[src/rtl/apb_requester_mc.sv]
// rtl/apb_requester_mc.sv - APB4 requester with address decode, PSTRB, error reporting and wait-state timeout
module apb_requester_mc #(
    parameter int ADDR_W  = 32,
    parameter int DATA_W  = 32,
    parameter int NUM_SLV = 4,
    parameter int SEL_LSB = 12,
    parameter int TIMEOUT = 16
) (
    input  logic                        PCLK,
    input  logic                        PRESET,
    input  logic                        req_valid,
    output logic                        req_ready,
    input  logic                        req_write,
    input  logic [ADDR_W-1:0]           req_addr,
    input  logic [DATA_W-1:0]           req_wdata,
    input  logic [DATA_W/8-1:0]         req_strb,
    output logic                        resp_valid,
    output logic [DATA_W-1:0]           resp_rdata,
    output logic                        resp_err,
    output logic [ADDR_W-1:0]           PADDR,
    output logic                        PWRITE,
    output logic [DATA_W-1:0]           PWDATA,
    output logic [DATA_W/8-1:0]         PSTRB,
    output logic [NUM_SLV-1:0]          PSELx,
    output logic                        PENABLE,
    input  logic [NUM_SLV*DATA_W-1:0]   PRDATA,
    input  logic [NUM_SLV-1:0]          PREADY,
    input  logic [NUM_SLV-1:0]          PSLVERR
);

    localparam int SW = (NUM_SLV > 1) ? $clog2(NUM_SLV) : 1;

    typedef enum logic [1:0] {
        S_IDLE,
        S_SETUP,
        S_ACCESS,
        S_DERR
    } state_t;

    state_t              state;
    state_t              state_nxt;
    logic [31:0]         wait_cnt;
    logic [SW-1:0]       req_idx;
    logic [NUM_SLV-1:0]  req_sel;
    logic                req_hit;
    logic                sel_ready;
    logic                sel_err;
    logic [DATA_W-1:0]   sel_rdata;
    logic                accept;
    logic                done;
    logic                abort;

    // Decode the incoming request address into a one-hot completer select
    always_comb begin
        req_idx = req_addr[SEL_LSB +: SW];
        req_sel = '0;
        for (int i = 0; i < NUM_SLV; i++) begin
            req_sel[i] = (req_idx == SW'(i));
        end
        req_hit = |req_sel;
    end

    // Observe only the selected completer; the registered one-hot PSELx is the mux select
    always_comb begin
        sel_ready = |(PREADY & PSELx);
        sel_err   = |(PSLVERR & PSELx);
        sel_rdata = '0;
        for (int i = 0; i < NUM_SLV; i++) begin
            if (PSELx[i]) begin
                sel_rdata = sel_rdata | PRDATA[i*DATA_W +: DATA_W];
            end
        end
    end

    // Next-state and handshake decisions
    always_comb begin
        state_nxt = state;
        req_ready = 1'b0;
        accept    = 1'b0;
        done      = 1'b0;
        abort     = 1'b0;
        case (state)
            S_IDLE: begin
                req_ready = 1'b1;
                if (req_valid) begin
                    accept    = 1'b1;
                    state_nxt = req_hit ? S_SETUP : S_DERR;
                end
            end
            S_SETUP: begin
                state_nxt = S_ACCESS;
            end
            S_ACCESS: begin
                if (sel_ready) begin
                    done      = 1'b1;
                    req_ready = 1'b1;
                    if (req_valid) begin
                        accept    = 1'b1;
                        state_nxt = req_hit ? S_SETUP : S_DERR;
                    end else begin
                        state_nxt = S_IDLE;
                    end
                end else if ((TIMEOUT > 0) && (wait_cnt == 32'(TIMEOUT - 1))) begin
                    abort     = 1'b1;
                    state_nxt = S_IDLE;
                end
            end
            S_DERR: begin
                state_nxt = S_IDLE;
            end
            default: begin
                state_nxt = S_IDLE;
            end
        endcase
    end

    // State register
    always_ff @(posedge PCLK or posedge PRESET) begin
        if (PRESET) begin
            state <= S_IDLE;
        end else begin
            state <= state_nxt;
        end
    end

    // APB bus outputs: request latched at acceptance, held stable until completion
    always_ff @(posedge PCLK or posedge PRESET) begin
        if (PRESET) begin
            PADDR   <= '0;
            PWRITE  <= 1'b0;
            PWDATA  <= '0;
            PSTRB   <= '0;
            PSELx   <= '0;
            PENABLE <= 1'b0;
        end else if (accept) begin
            PADDR   <= req_addr;
            PWRITE  <= req_write;
            PWDATA  <= req_wdata;
            PSTRB   <= (req_write && req_hit) ? req_strb : '0;
            PSELx   <= req_hit ? req_sel : '0;
            PENABLE <= 1'b0;
        end else if (state == S_SETUP) begin
            PENABLE <= 1'b1;
        end else if (done || abort) begin
            PSELx   <= '0;
            PENABLE <= 1'b0;
            PSTRB   <= '0;
        end
    end

    // Consecutive wait-state counter, cleared whenever a new transfer is accepted
    always_ff @(posedge PCLK or posedge PRESET) begin
        if (PRESET) begin
            wait_cnt <= '0;
        end else if (accept) begin
            wait_cnt <= '0;
        end else if ((state == S_ACCESS) && !sel_ready) begin
            wait_cnt <= wait_cnt + 32'd1;
        end
    end

    // One registered response per request: completion, timeout abort or decode error
    always_ff @(posedge PCLK or posedge PRESET) begin
        if (PRESET) begin
            resp_valid <= 1'b0;
            resp_err   <= 1'b0;
            resp_rdata <= '0;
        end else begin
            resp_valid <= done || abort || (state == S_DERR);
            resp_err   <= abort || (state == S_DERR) || (done && sel_err);
            resp_rdata <= (done && !PWRITE && !sel_err) ? sel_rdata : '0;
        end
    end

endmodule
[config.mk]
export PLATFORM = asap7
export DESIGN_NAME = apb_requester_mc
export DESIGN_NICKNAME = d
export VERILOG_FILES = /design/src/rtl/apb_requester_mc.sv
export SDC_FILE = /design/constraint.sdc
export NUM_CORES = 1
export LEC_CHECK = 0
export BUFFER_PORTS_ARGS = -buffer_cell BUFx2_ASAP7_75t_R
export CORE_AREA = 1 1 18.7 18.9
export CORNER = BC
export DETAILED_ROUTE_END_ITERATION = 12
export DIE_AREA = 0 0 19.7 19.9
export GPL_ROUTABILITY_DRIVEN = 1
export SYNTH_ARGS = -nofsm -noshare
export SYNTH_HDL_FRONTEND = slang
export SYNTH_SLANG_ARGS = --single-unit
[constraint.sdc]
# times in ps, capacitances in fF
create_clock -name PCLK -period 370 [get_ports PCLK]
set_input_delay 18.5 -clock PCLK [delete_from_list [all_inputs] [get_ports PCLK]]
set_output_delay 18.5 -clock PCLK [all_outputs]
set_load 2 [all_outputs]
==> results by group, run 1 <==
Placement
  – Placed insts: 1,229
  – GP Congestion: 0.584
  – Hpwl dp: 2.05 mm
  – DP Area: 133 um2
  – Port bufs: 316
  – Worst slack, placed: 70.5 ps

STA
  – Fin crit period: 307 ps
  – Clk_skew: 4.48 ps
  – Fmax: 3.26 GHz
  – Final hold vios: 3
  – WHS: -2.32 ps
  – Worst slew pin tran: 216 ps
  – Slew HR: 32.4%
  – Period utilization: 83.0%
  – RSZ-0062 raised after global routing: no
  – Max-slew violation count: 0
  – Final setup vio count: 0
  – Worst Slack Setup Final: 63.0 ps
  – Setup TNS: 0 ps

Power
  – Static leakage: 84.0 nW
  – VDD IR-drop max: 4.50 mV
  – Power Density: 16,200 mW/mm2
  – Pwr Total: 2.63 mW

CTS
  – # Post-CTS Setup Buffers: 0
  – Clock-pin slew of the registers on the worst-case setup and hold paths: 14 ps
  – CTS H-tree lvls: 4
  – Clk sink count: 142
  – Total CTS buffers: 17
  – Clock tree buffer depth: 2
  – CTS tree: done
  – Worst skew pair latency: 63 ps
  – CTS root buf: BUFx4

Critical path
  – Crit-path cells: OR4x2 -> OR4x2 -> OR5x2 -> OR3x4 -> XOR2x2 -> AND2x2
  – CP max stage delay: 61 ps
  – CP Launch Type: flip-flop
  – Critical path peak fanout: 16
  – Worst Setup End Kind: flip-flop
  – CP arrival: 354 ps
  – Critical path type: flip-flop to flip-flop
  – Crit-path slowest cell: OR5x2
  – Top cell by count, worst path: OR4x2
  – Critical Path RT: 417 ps

Floorplanning
  – Total core area: 315 um2
  – Effective utilization at floorplan: 32.2%
  – Full die area: 392 um2
  – Row cnt: 66
  – Die X: 19.7 um
  – Io pins: 317
  – Die Span Y: 19.9 um

Final layout
  – Layout cell share with drive strength beyond 1: 61.9%
  – Core Util, Final: 51.8%
  – Final Cell Area: 163 um2
  – Layout Nets: 1,671
  – Finished Layout Cells: 1,608
  – P&R area growth vs syn: 60.8%
  – # diodes: 0
  – Fill count: 1,568

Logic synthesis
  – Top cell type by total area after synthesis: DFFASRHQNx1
  – Seq/Total Area, Yosys: 53.1%
  – Synthesized cell area: 101 um2
  – Main synth FF type: DFFASRHQNx1
  – Post-Syn Instances: 668
  – Async set-reset flop share out of synthesis: 100%
  – Syn_area_per_cell: 0.152 um2
  – Most common cell in the netlist: DFFASRHQNx1
  – Yosys warns: 1
  – Synth Register Bits: 142
  – Synth area leaders: DFFASRHQNx1, OA21x2, AO22x1, OR2x2, INVx1
  – Synth cell count leaders: DFFASRHQNx1, INVx1, OA21x2
  – Top-area cell type share of the netlist area: 53.1%
  – Post-synthesis cell type count: 31

Worst hold path
  – Hold Path Class: primary input to asynchronous set/reset pin

Route
  – M4 wire len: 364 um
  – Via/cell ratio: 6.12
  – 1st-iter DRT viols: 186
  – DR WL/cell: 1.91 um
  – DRC: 0
  – Final WL: 3.07 mm
  – Vias: 9,840
  – Wire length on M3: 1.43 mm
  – Post-DRT Antenna Nets: 0
  – M2 WL: 1.10 mm
  – DRT Pass-1 Iters: 3

Global route
  – Tot GR Track Use: 8.90%
  – First-pass GRT wire length: 4.42 mm
  – Vias in the first global route: 8,844
  – Gr ovfl total: 0
  – Largest net degree at the start of global routing: 97

Run status
  – Failing checks: hold timing
  – Status: finished, violations left

Job
  – Max-cap violations: 0
[timing repair]
action,4_1_cts,5_1_grt
gates resized for setup,0,0
hold buffers,255,92
endpoints found under the hold margin,127,43
[worst paths after layout]
path	startpoint	to	slack, ps	depth (start not counted)
worst min register to register	PADDR[18]	PADDR[18]	49	2
worst min-delay path	PRESET	PWDATA[14]	-2	4
min in group PCLK	req_addr[1]	PADDR[1]	3	5
worst max-delay path	wait_cnt[0]	wait_cnt[15]	63	6
worst max register to register	wait_cnt[0]	wait_cnt[15]	63	6
max in group asynchronous	PRESET	PADDR[0]	272	5
[placed cells by master, fill, tap and decap left out, types with 11 or more instances in the layout]
master / n
BUFx2: 665
DFFASRHQNx1: 142
TIEHIx1: 142
INVx1: 114
OA21x2: 101
AO22x1: 67
OR2x2: 65
BUFx10: 16
AND2x2: 14
OAI21x1: 14
OR4x1: 14
AND3x1: 14
OR3x1: 13
XOR2x2: 12
NAND2x1: 11
[worst max-delay path, delay by kind of cell (launching register included)]
kind | cells | cell delay (ps)
AND/OR/NAND/NOR | 5 | 201
flip-flops | 1 | 58
XOR/XNOR | 1 | 25
[power breakdown]
part | total [mW] | switching (mW) | internal, mW
combinational | 1.29 | 0.618 | 0.667
clock | 0.570 | 0.253 | 0.317
sequential | 0.778 | 0.0610 | 0.717
[layer usage]
layer	vias up	track usage, %	part of all wire [%]
M7	-	0	0
M6	0	0	0
M5	2	3.01	5.8
M4	176	3.55	12
M3	710	17.7	46
M2	5256	19.4	36
M1	3696	-	-
[registers in the layout (all words and copies together), names as in the netlist]
register,count
resp_err,1
PSELx,4
PWRITE,1
PADDR,32
PENABLE,1
PWDATA,32
resp_valid,1
state,2
resp_rdata,32
wait_cnt,32
PSTRB,4
[kinds of logic after synthesis]
logic type	share of synthesized area (%)
buffers and inverters	7.89
flip-flops	53.1
AO/OA/AOI/OAI	22.4
XOR/XNOR	2.06
other	0.0432
AND/OR/NAND/NOR	14.5
[final cells by class]
class / instances / area (um2) / share of cell area [%]
inverters: 116 / 5.12 / 3.14
clock buffers: 21 / 3.98 / 2.44
tie cells: 142 / 6.21 / 3.81
well taps: 132 / 3.85 / 2.36
repair buffers: 674 / 49.5 / 30.4
flip-flops and latches: 142 / 53.8 / 33.0
clock inverters: 11 / 0.991 / 0.609
multi-input cells: 370 / 39.4 / 24.2
(Power assumes the default switching activity.)
==> run 2: changes to the inputs <==
==> constraint.sdc (replaced) <==
# times in ps, capacitances in fF
create_clock -name PCLK -period 290 [get_ports PCLK]
set_input_delay 14.5 -clock PCLK [delete_from_list [all_inputs] [get_ports PCLK]]
set_output_delay 14.5 -clock PCLK [all_outputs]
set_load 2 [all_outputs]
==> results by group, run 2 (synthesis gave the netlist of run 1 again) <==
Floorplanning
  – Die X: 19.7 um (unchanged)
  – Die Span Y: 19.9 um (unchanged)
  – Full die area: 392 um2 (unchanged)
  – Row cnt: 66 (unchanged)
  – Io pins: 317 (unchanged)
  – Total core area: 315 um2 (unchanged)
  – Effective utilization at floorplan: 32.2% (unchanged)

Critical path
  – Worst Setup End Kind: flip-flop
  – Crit-path slowest cell: DFFASRHQNx1
  – CP arrival: 332 ps (-22 ps)
  – CP max stage delay: 39 ps (-21 ps)
  – Critical path type: flip-flop to flip-flop
  – Crit-path cells: INVx1 -> AO22x1 -> OR2x2 -> OAI21x1 -> BUFx6f -> OR2x2 -> BUFx2 -> OA21x2
  – CP Launch Type: flip-flop
  – Critical path peak fanout: 96 (+80)
  – Top cell by count, worst path: OR2x2
  – Critical Path RT: 337 ps (-80 ps)

Final layout
  – P&R area growth vs syn: 65.9%
  – # diodes: 0 (unchanged)
  – Most frequent cells in the layout: BUFx2, DFFASRHQNx1, TIEHIx1
  – Layout Nets: 1,741 (+4.2%)
  – Area of the multi-input gates: 39.4 um2 (unchanged)
  – Most common cell after layout, fill and taps aside: BUFx2
  – Layout cell share with drive strength beyond 1: 63.6% (+1.7 points)
  – Final Cell Area: 168 um2 (+3.2%)
  – Fill count: 1,535 (-2.1%)
  – Core Util, Final: 53.4% (+1.6 points)
  – Register Area: 53.8 um2 (unchanged)

Power
  – Pwr Total: 3.44 mW (+31%)
  – VDD IR-drop max: 5.10 mV (+13%)
  – Power Density: 20,500 mW/mm2 (+27%)
  – Static leakage: 89.6 nW (+6.7%)

Route
  – Via/cell ratio: 6.10 (-0.39%)
  – Vias: 10,216 (+3.8%)
  – 1st-iter DRT viols: 143 (-23%)
  – DRT Pass-1 Iters: 4 (+1)
  – DRC: 0 (unchanged)
  – Final WL: 3.22 mm (+4.7%)
  – Post-DRT Antenna Nets: 0 (unchanged)
  – DR WL/cell: 1.92 um (+0.47%)

STA
  – Final setup vio count: 0 (unchanged)
  – Slew HR: 56.0% (+24 points)
  – Final hold vios: 0 (-3)
  – Fin crit period: 285 ps (-22.0 ps)
  – Clk_skew: 5.72 ps (+1.25 ps)
  – Max-slew violation count: 0 (unchanged)
  – Fmax: 3.51 GHz (+7.7%)
  – RSZ-0062 raised after global routing: no
  – Worst slew pin tran: 141 ps (-75.5 ps)
  – Setup TNS: 0 ps (unchanged)
  – Period utilization: 98.3% (+15 points)

Worst hold path
  – Hold Path Class: primary input to flip-flop

Global route
  – Tot GR Track Use: 9.09% (+0.19 points)
  – First-pass GRT wire length: 4.53 mm (+2.5%)
  – Grt peak-use layer: M2
  – M4 Use GR: 3.45% (-0.10 points)
  – M2 usage: 20.0% (+0.58 points)
  – M3 track demand over resource: 18.1% (+0.42 points)
  – Gr ovfl total: 0 (unchanged)
  – Largest net degree at the start of global routing: 97 (unchanged)
  – Vias in the first global route: 8,798 (-0.52%)

Placement
  – DP Area: 133 um2 (+0.62%)
  – Port bufs: 316 (unchanged)
  – Hpwl dp: 2.09 mm (+1.9%)
  – GP Congestion: 0.582 (-0.43%)

CTS
  – Cts hold-fix bufs: 257 (+0.78%)
  – Post-CTS Resized: 0 (unchanged)
  – Clk sink count: 142 (unchanged)
  – CTS root buf: BUFx4
  – CTS H-tree lvls: 4 (unchanged)
  – Clock-pin slew of the registers on the worst-case setup and hold paths: 13 ps (about the same)
  – Total CTS buffers: 17 (unchanged)
  – # Post-CTS Setup Buffers: 0 (unchanged)
  – Worst skew pair latency: 64 ps (about the same)
  – Clock tree buffer depth: 2 (unchanged)
  – CTS tree: done

Run status
  – Status: finished clean

Job
  – Max-cap violations: 0 (unchanged)
-- run 2: cell types whose count changed in the layout (fill, tap and decap cells not counted) --
cell    previous run  this run
BUFx12             2         3
BUFx2            665       723
BUFx6f             3         2
BUFx3              8        19
INVx3              4         7
INVx5              5         0
BUFx8              0         1
-- run 2: report_power, final --
group	switching [mW]	leakage, nW	internal, mW
clock network	0.300	4.53	0.426
registers	0.0655	15.8	0.915
logic	0.823	69.3	0.913
-- run 2: stage by stage --
stage          hold WS (ps)  std cells  worst slack, ps
2_1_floorplan          19.1        809             10.2
3_3_place_gp           31.6       1239             24.9
3_5_place_dp           31.7       1239             24.7
4_1_cts               -22.7       1526             19.9
5_1_grt              -0.825       1676             4.53
6_report               1.05       1676             5.04
-- run 2: cell type report --
class	instances	area share [%]
repair buffers	744	32.5
flip-flops and latches	142	32.0
tie cells	142	3.70
clock buffers	21	2.52
inverters	116	3.05
multi-input cells	370	23.5
clock inverters	9	0.416
well taps	132	2.29
-- run 2: path summary, 6_finish.rpt --
path / startpoint / end / slack (ps) / cells past startpoint
worst max-delay path: PSELx[0] / PWDATA[27] / 5 / 8
worst min-delay path: PSLVERR[1] / resp_err / 1 / 5
worst max register to register: PSELx[0] / PWDATA[27] / 5 / 8
worst min register to register: PWDATA[24] / PWDATA[24] / 49 / 2
max in group asynchronous: PRESET / PADDR[19] / 196 / 6
min in group asynchronous: PRESET / PWDATA[18] / 3 / 5
-- run 2: worst max-delay path, delay by kind of cell (launching register included) --
family / cells / cell delay, ps
AND/OR/NAND/NOR: 2 / 57
AO/OA/AOI/OAI: 3 / 67
buffers and inverters: 3 / 64
flip-flops: 1 / 39
-- run 2: routing by layer --
layer | part of all wire, % | up-vias | wire length (um)
M1 | - | 3834 | -
M2 | 34 | 5435 | 1110
M3 | 48 | 754 | 1540
M4 | 12 | 193 | 374
M5 | 5.8 | 0 | 187
M6 | 0 | 0 | 0
M7 | 0 | - | 0
==> run 3: changes to the inputs <==
==> constraint.sdc (replaced) <==
# times in ps, capacitances in fF
create_clock -name PCLK -period 340 [get_ports PCLK]
set_input_delay 17 -clock PCLK [delete_from_list [all_inputs] [get_ports PCLK]]
set_output_delay 17 -clock PCLK [all_outputs]
set_load 2 [all_outputs]
==> results by group, run 3 (synthesis gave the netlist of run 1 again) <==
CTS
  – # Post-CTS Setup Buffers: 0 (unchanged)
  – Total CTS buffers: 17 (unchanged)
  – CTS H-tree lvls: 4 (unchanged)
  – CTS tree: done
  – Clk sink count: 142 (unchanged)
  – Post-CTS Resized: 0 (unchanged)
  – Clock-pin slew of the registers on the worst-case setup and hold paths: 13 ps (about the same)
  – Cts hold-fix bufs: 256 (-0.39%)
  – Clock tree buffer depth: 2 (unchanged)
  – Worst skew pair latency: 62 ps (about the same)
  – CTS root buf: BUFx4

STA
  – Setup TNS: 0 ps (unchanged)
  – Max-slew violation count: 0 (unchanged)
  – Slew HR: 38.5% (-18 points)
  – Period utilization: 90.6% (-7.7 points)
  – RSZ-0062 raised after global routing: no
  – Clk_skew: 4.14 ps (-1.58 ps)
  – Fmax: 3.25 GHz (-7.5%)
  – Final hold vios: 0 (unchanged)
  – Worst slew pin tran: 197 ps (+56.2 ps)
  – Final setup vio count: 0 (unchanged)
  – Fin crit period: 308 ps (+23.0 ps)

Route
  – DRT Pass-1 Iters: 4 (unchanged)
  – M4 wire len: 378 um (+1.1%)
  – Vias: 9,892 (-3.2%)
  – DRC: 0 (unchanged)
  – Via/cell ratio: 6.08 (-0.26%)
  – Final WL: 3.09 mm (-4.1%)
  – M2 WL: 1.07 mm (-3.2%)
  – Post-DRT Antenna Nets: 0 (unchanged)
  – DR WL/cell: 1.90 um (-1.2%)
  – 1st-iter DRT viols: 167 (+17%)
  – Wire length on M3: 1.46 mm (-5.6%)

Critical path
  – Worst path depth: 6 (-2)
  – CP arrival: 354 ps (+22 ps)
  – Crit-path cells: OR4x2 -> OR4x2 -> OR5x2 -> OR3x4 -> XOR2x2 -> AND2x2
  – Worst Setup End Kind: flip-flop
  – CP Launch Type: flip-flop
  – Buffers & Inverters on Critical Path: 0 (-3)
  – Crit-path leading delay family: simple AND/OR/NAND/NOR gates
  – Critical path peak fanout: 16 (-83%)
  – R2R cell count: 6 (-2)
  – Top cell by count, worst path: OR4x2
  – Crit-path slowest cell: OR5x2
  – Critical Path RT: 387 ps (+49 ps)
  – Critical path type: flip-flop to flip-flop
  – CP max stage delay: 61 ps (+22 ps)

Floorplanning
  – Die X: 19.7 um (unchanged)
  – Row cnt: 66 (unchanged)
  – Full die area: 392 um2 (unchanged)
  – Io pins: 317 (unchanged)
  – Die Span Y: 19.9 um (unchanged)
  – Effective utilization at floorplan: 32.2% (unchanged)
  – Total core area: 315 um2 (unchanged)

Final layout
  – Layout Nets: 1,691 (-2.9%)
  – Layout cell share with drive strength beyond 1: 62.4% (-1.2 points)
  – # diodes: 0 (unchanged)
  – Most common cell after layout, fill and taps aside: BUFx2
  – P&R area growth vs syn: 62.4%
  – Final Cell Area: 165 um2 (-2.1%)
  – Most frequent cells in the layout: BUFx2, DFFASRHQNx1, TIEHIx1

Placement
  – Hpwl dp: 2.03 mm (-2.8%)
  – DP Area: 133 um2 (-0.57%)
  – Port bufs: 316 (unchanged)
  – GP Congestion: 0.592 (+1.8%)

Worst hold path
  – Cells on Worst Hold Path: 5 (unchanged)
  – Hold Path Class: primary input to flip-flop

Power
  – VDD IR-drop max: 6.02 mV (+18%)
  – Combinational share of power: 48.7% (-1.7 points)
  – Seq pwr share: 29.1% (+0.6 points)
  – Sw frac: 34.3% (-0.21 points)
  – Internal: 1.91 mW (-15%)
  – Power Density: 17,700 mW/mm2 (-14%)
  – NetSw: 998 uW (-16%)
  – Clock power frac: 22.2% (+1.1 points)
  – Pwr Total: 2.91 mW (-16%)
  – Static leakage: 85.6 nW (-4.4%)

Job
  – Max-cap violations: 0 (unchanged)

Global route
  – Tot GR Track Use: 8.90% (-0.20 points)
  – Gr ovfl total: 0 (unchanged)
  – First-pass GRT wire length: 4.43 mm (-2.2%)
  – Largest net degree at the start of global routing: 97 (unchanged)
  – Vias in the first global route: 8,875 (+0.88%)

Run status
  – Status: finished clean
run 3: layer usage:
| metal | GRT usage, % | vias up | share of wire [%] |
|---|---|---|---|
| M1 | - | 3735 | - |
| M2 | 19.5 | 5228 | 35 |
| M3 | 17.8 | 743 | 47 |
| M4 | 3.41 | 186 | 12 |
| M5 | 2.89 | 0 | 5.6 |
| M6 | 0 | 0 | 0 |
| M7 | 0 | - | 0 |
run 3: final timing paths:
kind                        startpoint      endpoint  slack (ps)
max in group asynchronous       PRESET     PADDR[24]         218
min in group asynchronous       PRESET    PWDATA[11]           4
hold / removal               req_valid      state[0]           3
hold reg to reg              PADDR[14]     PADDR[14]          49
setup reg to reg           wait_cnt[0]  wait_cnt[15]          32
setup / recovery           wait_cnt[0]  wait_cnt[15]          32
run 3: cell type report:
| type | instances | area, um2 |
|---|---|---|
| tie cells | 142 | 6.21 |
| flip-flops and latches | 142 | 53.8 |
| fillers | 1512 | 150 |
| clock buffers | 24 | 4.67 |
| multi-input cells | 370 | 39.4 |
| inverters | 116 | 5.12 |
| repair buffers | 694 | 50.8 |
| clock inverters | 7 | 0.583 |
| well taps | 132 | 3.85 |
run 3: worst min-delay path, stage by stage:
cell and delay [ps]:
BUFx2 11, BUFx2 13, AND2x2 13, OAI21x1 7, INVx2 14
run 3: power groups by stage:
stage / Combinational, mW / Sequential (mW) / Clock [mW]
after floorplan: 0.851 / 0.851 / 0
after global placement: 1.18 / 0.856 / 0
after detailed placement: 1.18 / 0.858 / 0
after CTS: 1.31 / 0.847 / 0.657
after global routing: 1.48 / 0.854 / 0.675
final: 1.42 / 0.846 / 0.645
run 3: per-stage QoR:
stage          hold slack, ps  setup slack, ps  util, %  cells
2_1_floorplan            21.6             57.7        -    809
3_3_place_gp             34.1             41.3     42.2   1231
3_5_place_dp             34.2             39.9     42.2   1231
4_1_cts                 -18.8             35.8     49.8   1518
5_1_grt                0.0125             26.4     52.3   1627
6_report                 2.76             32.1     52.3   1627
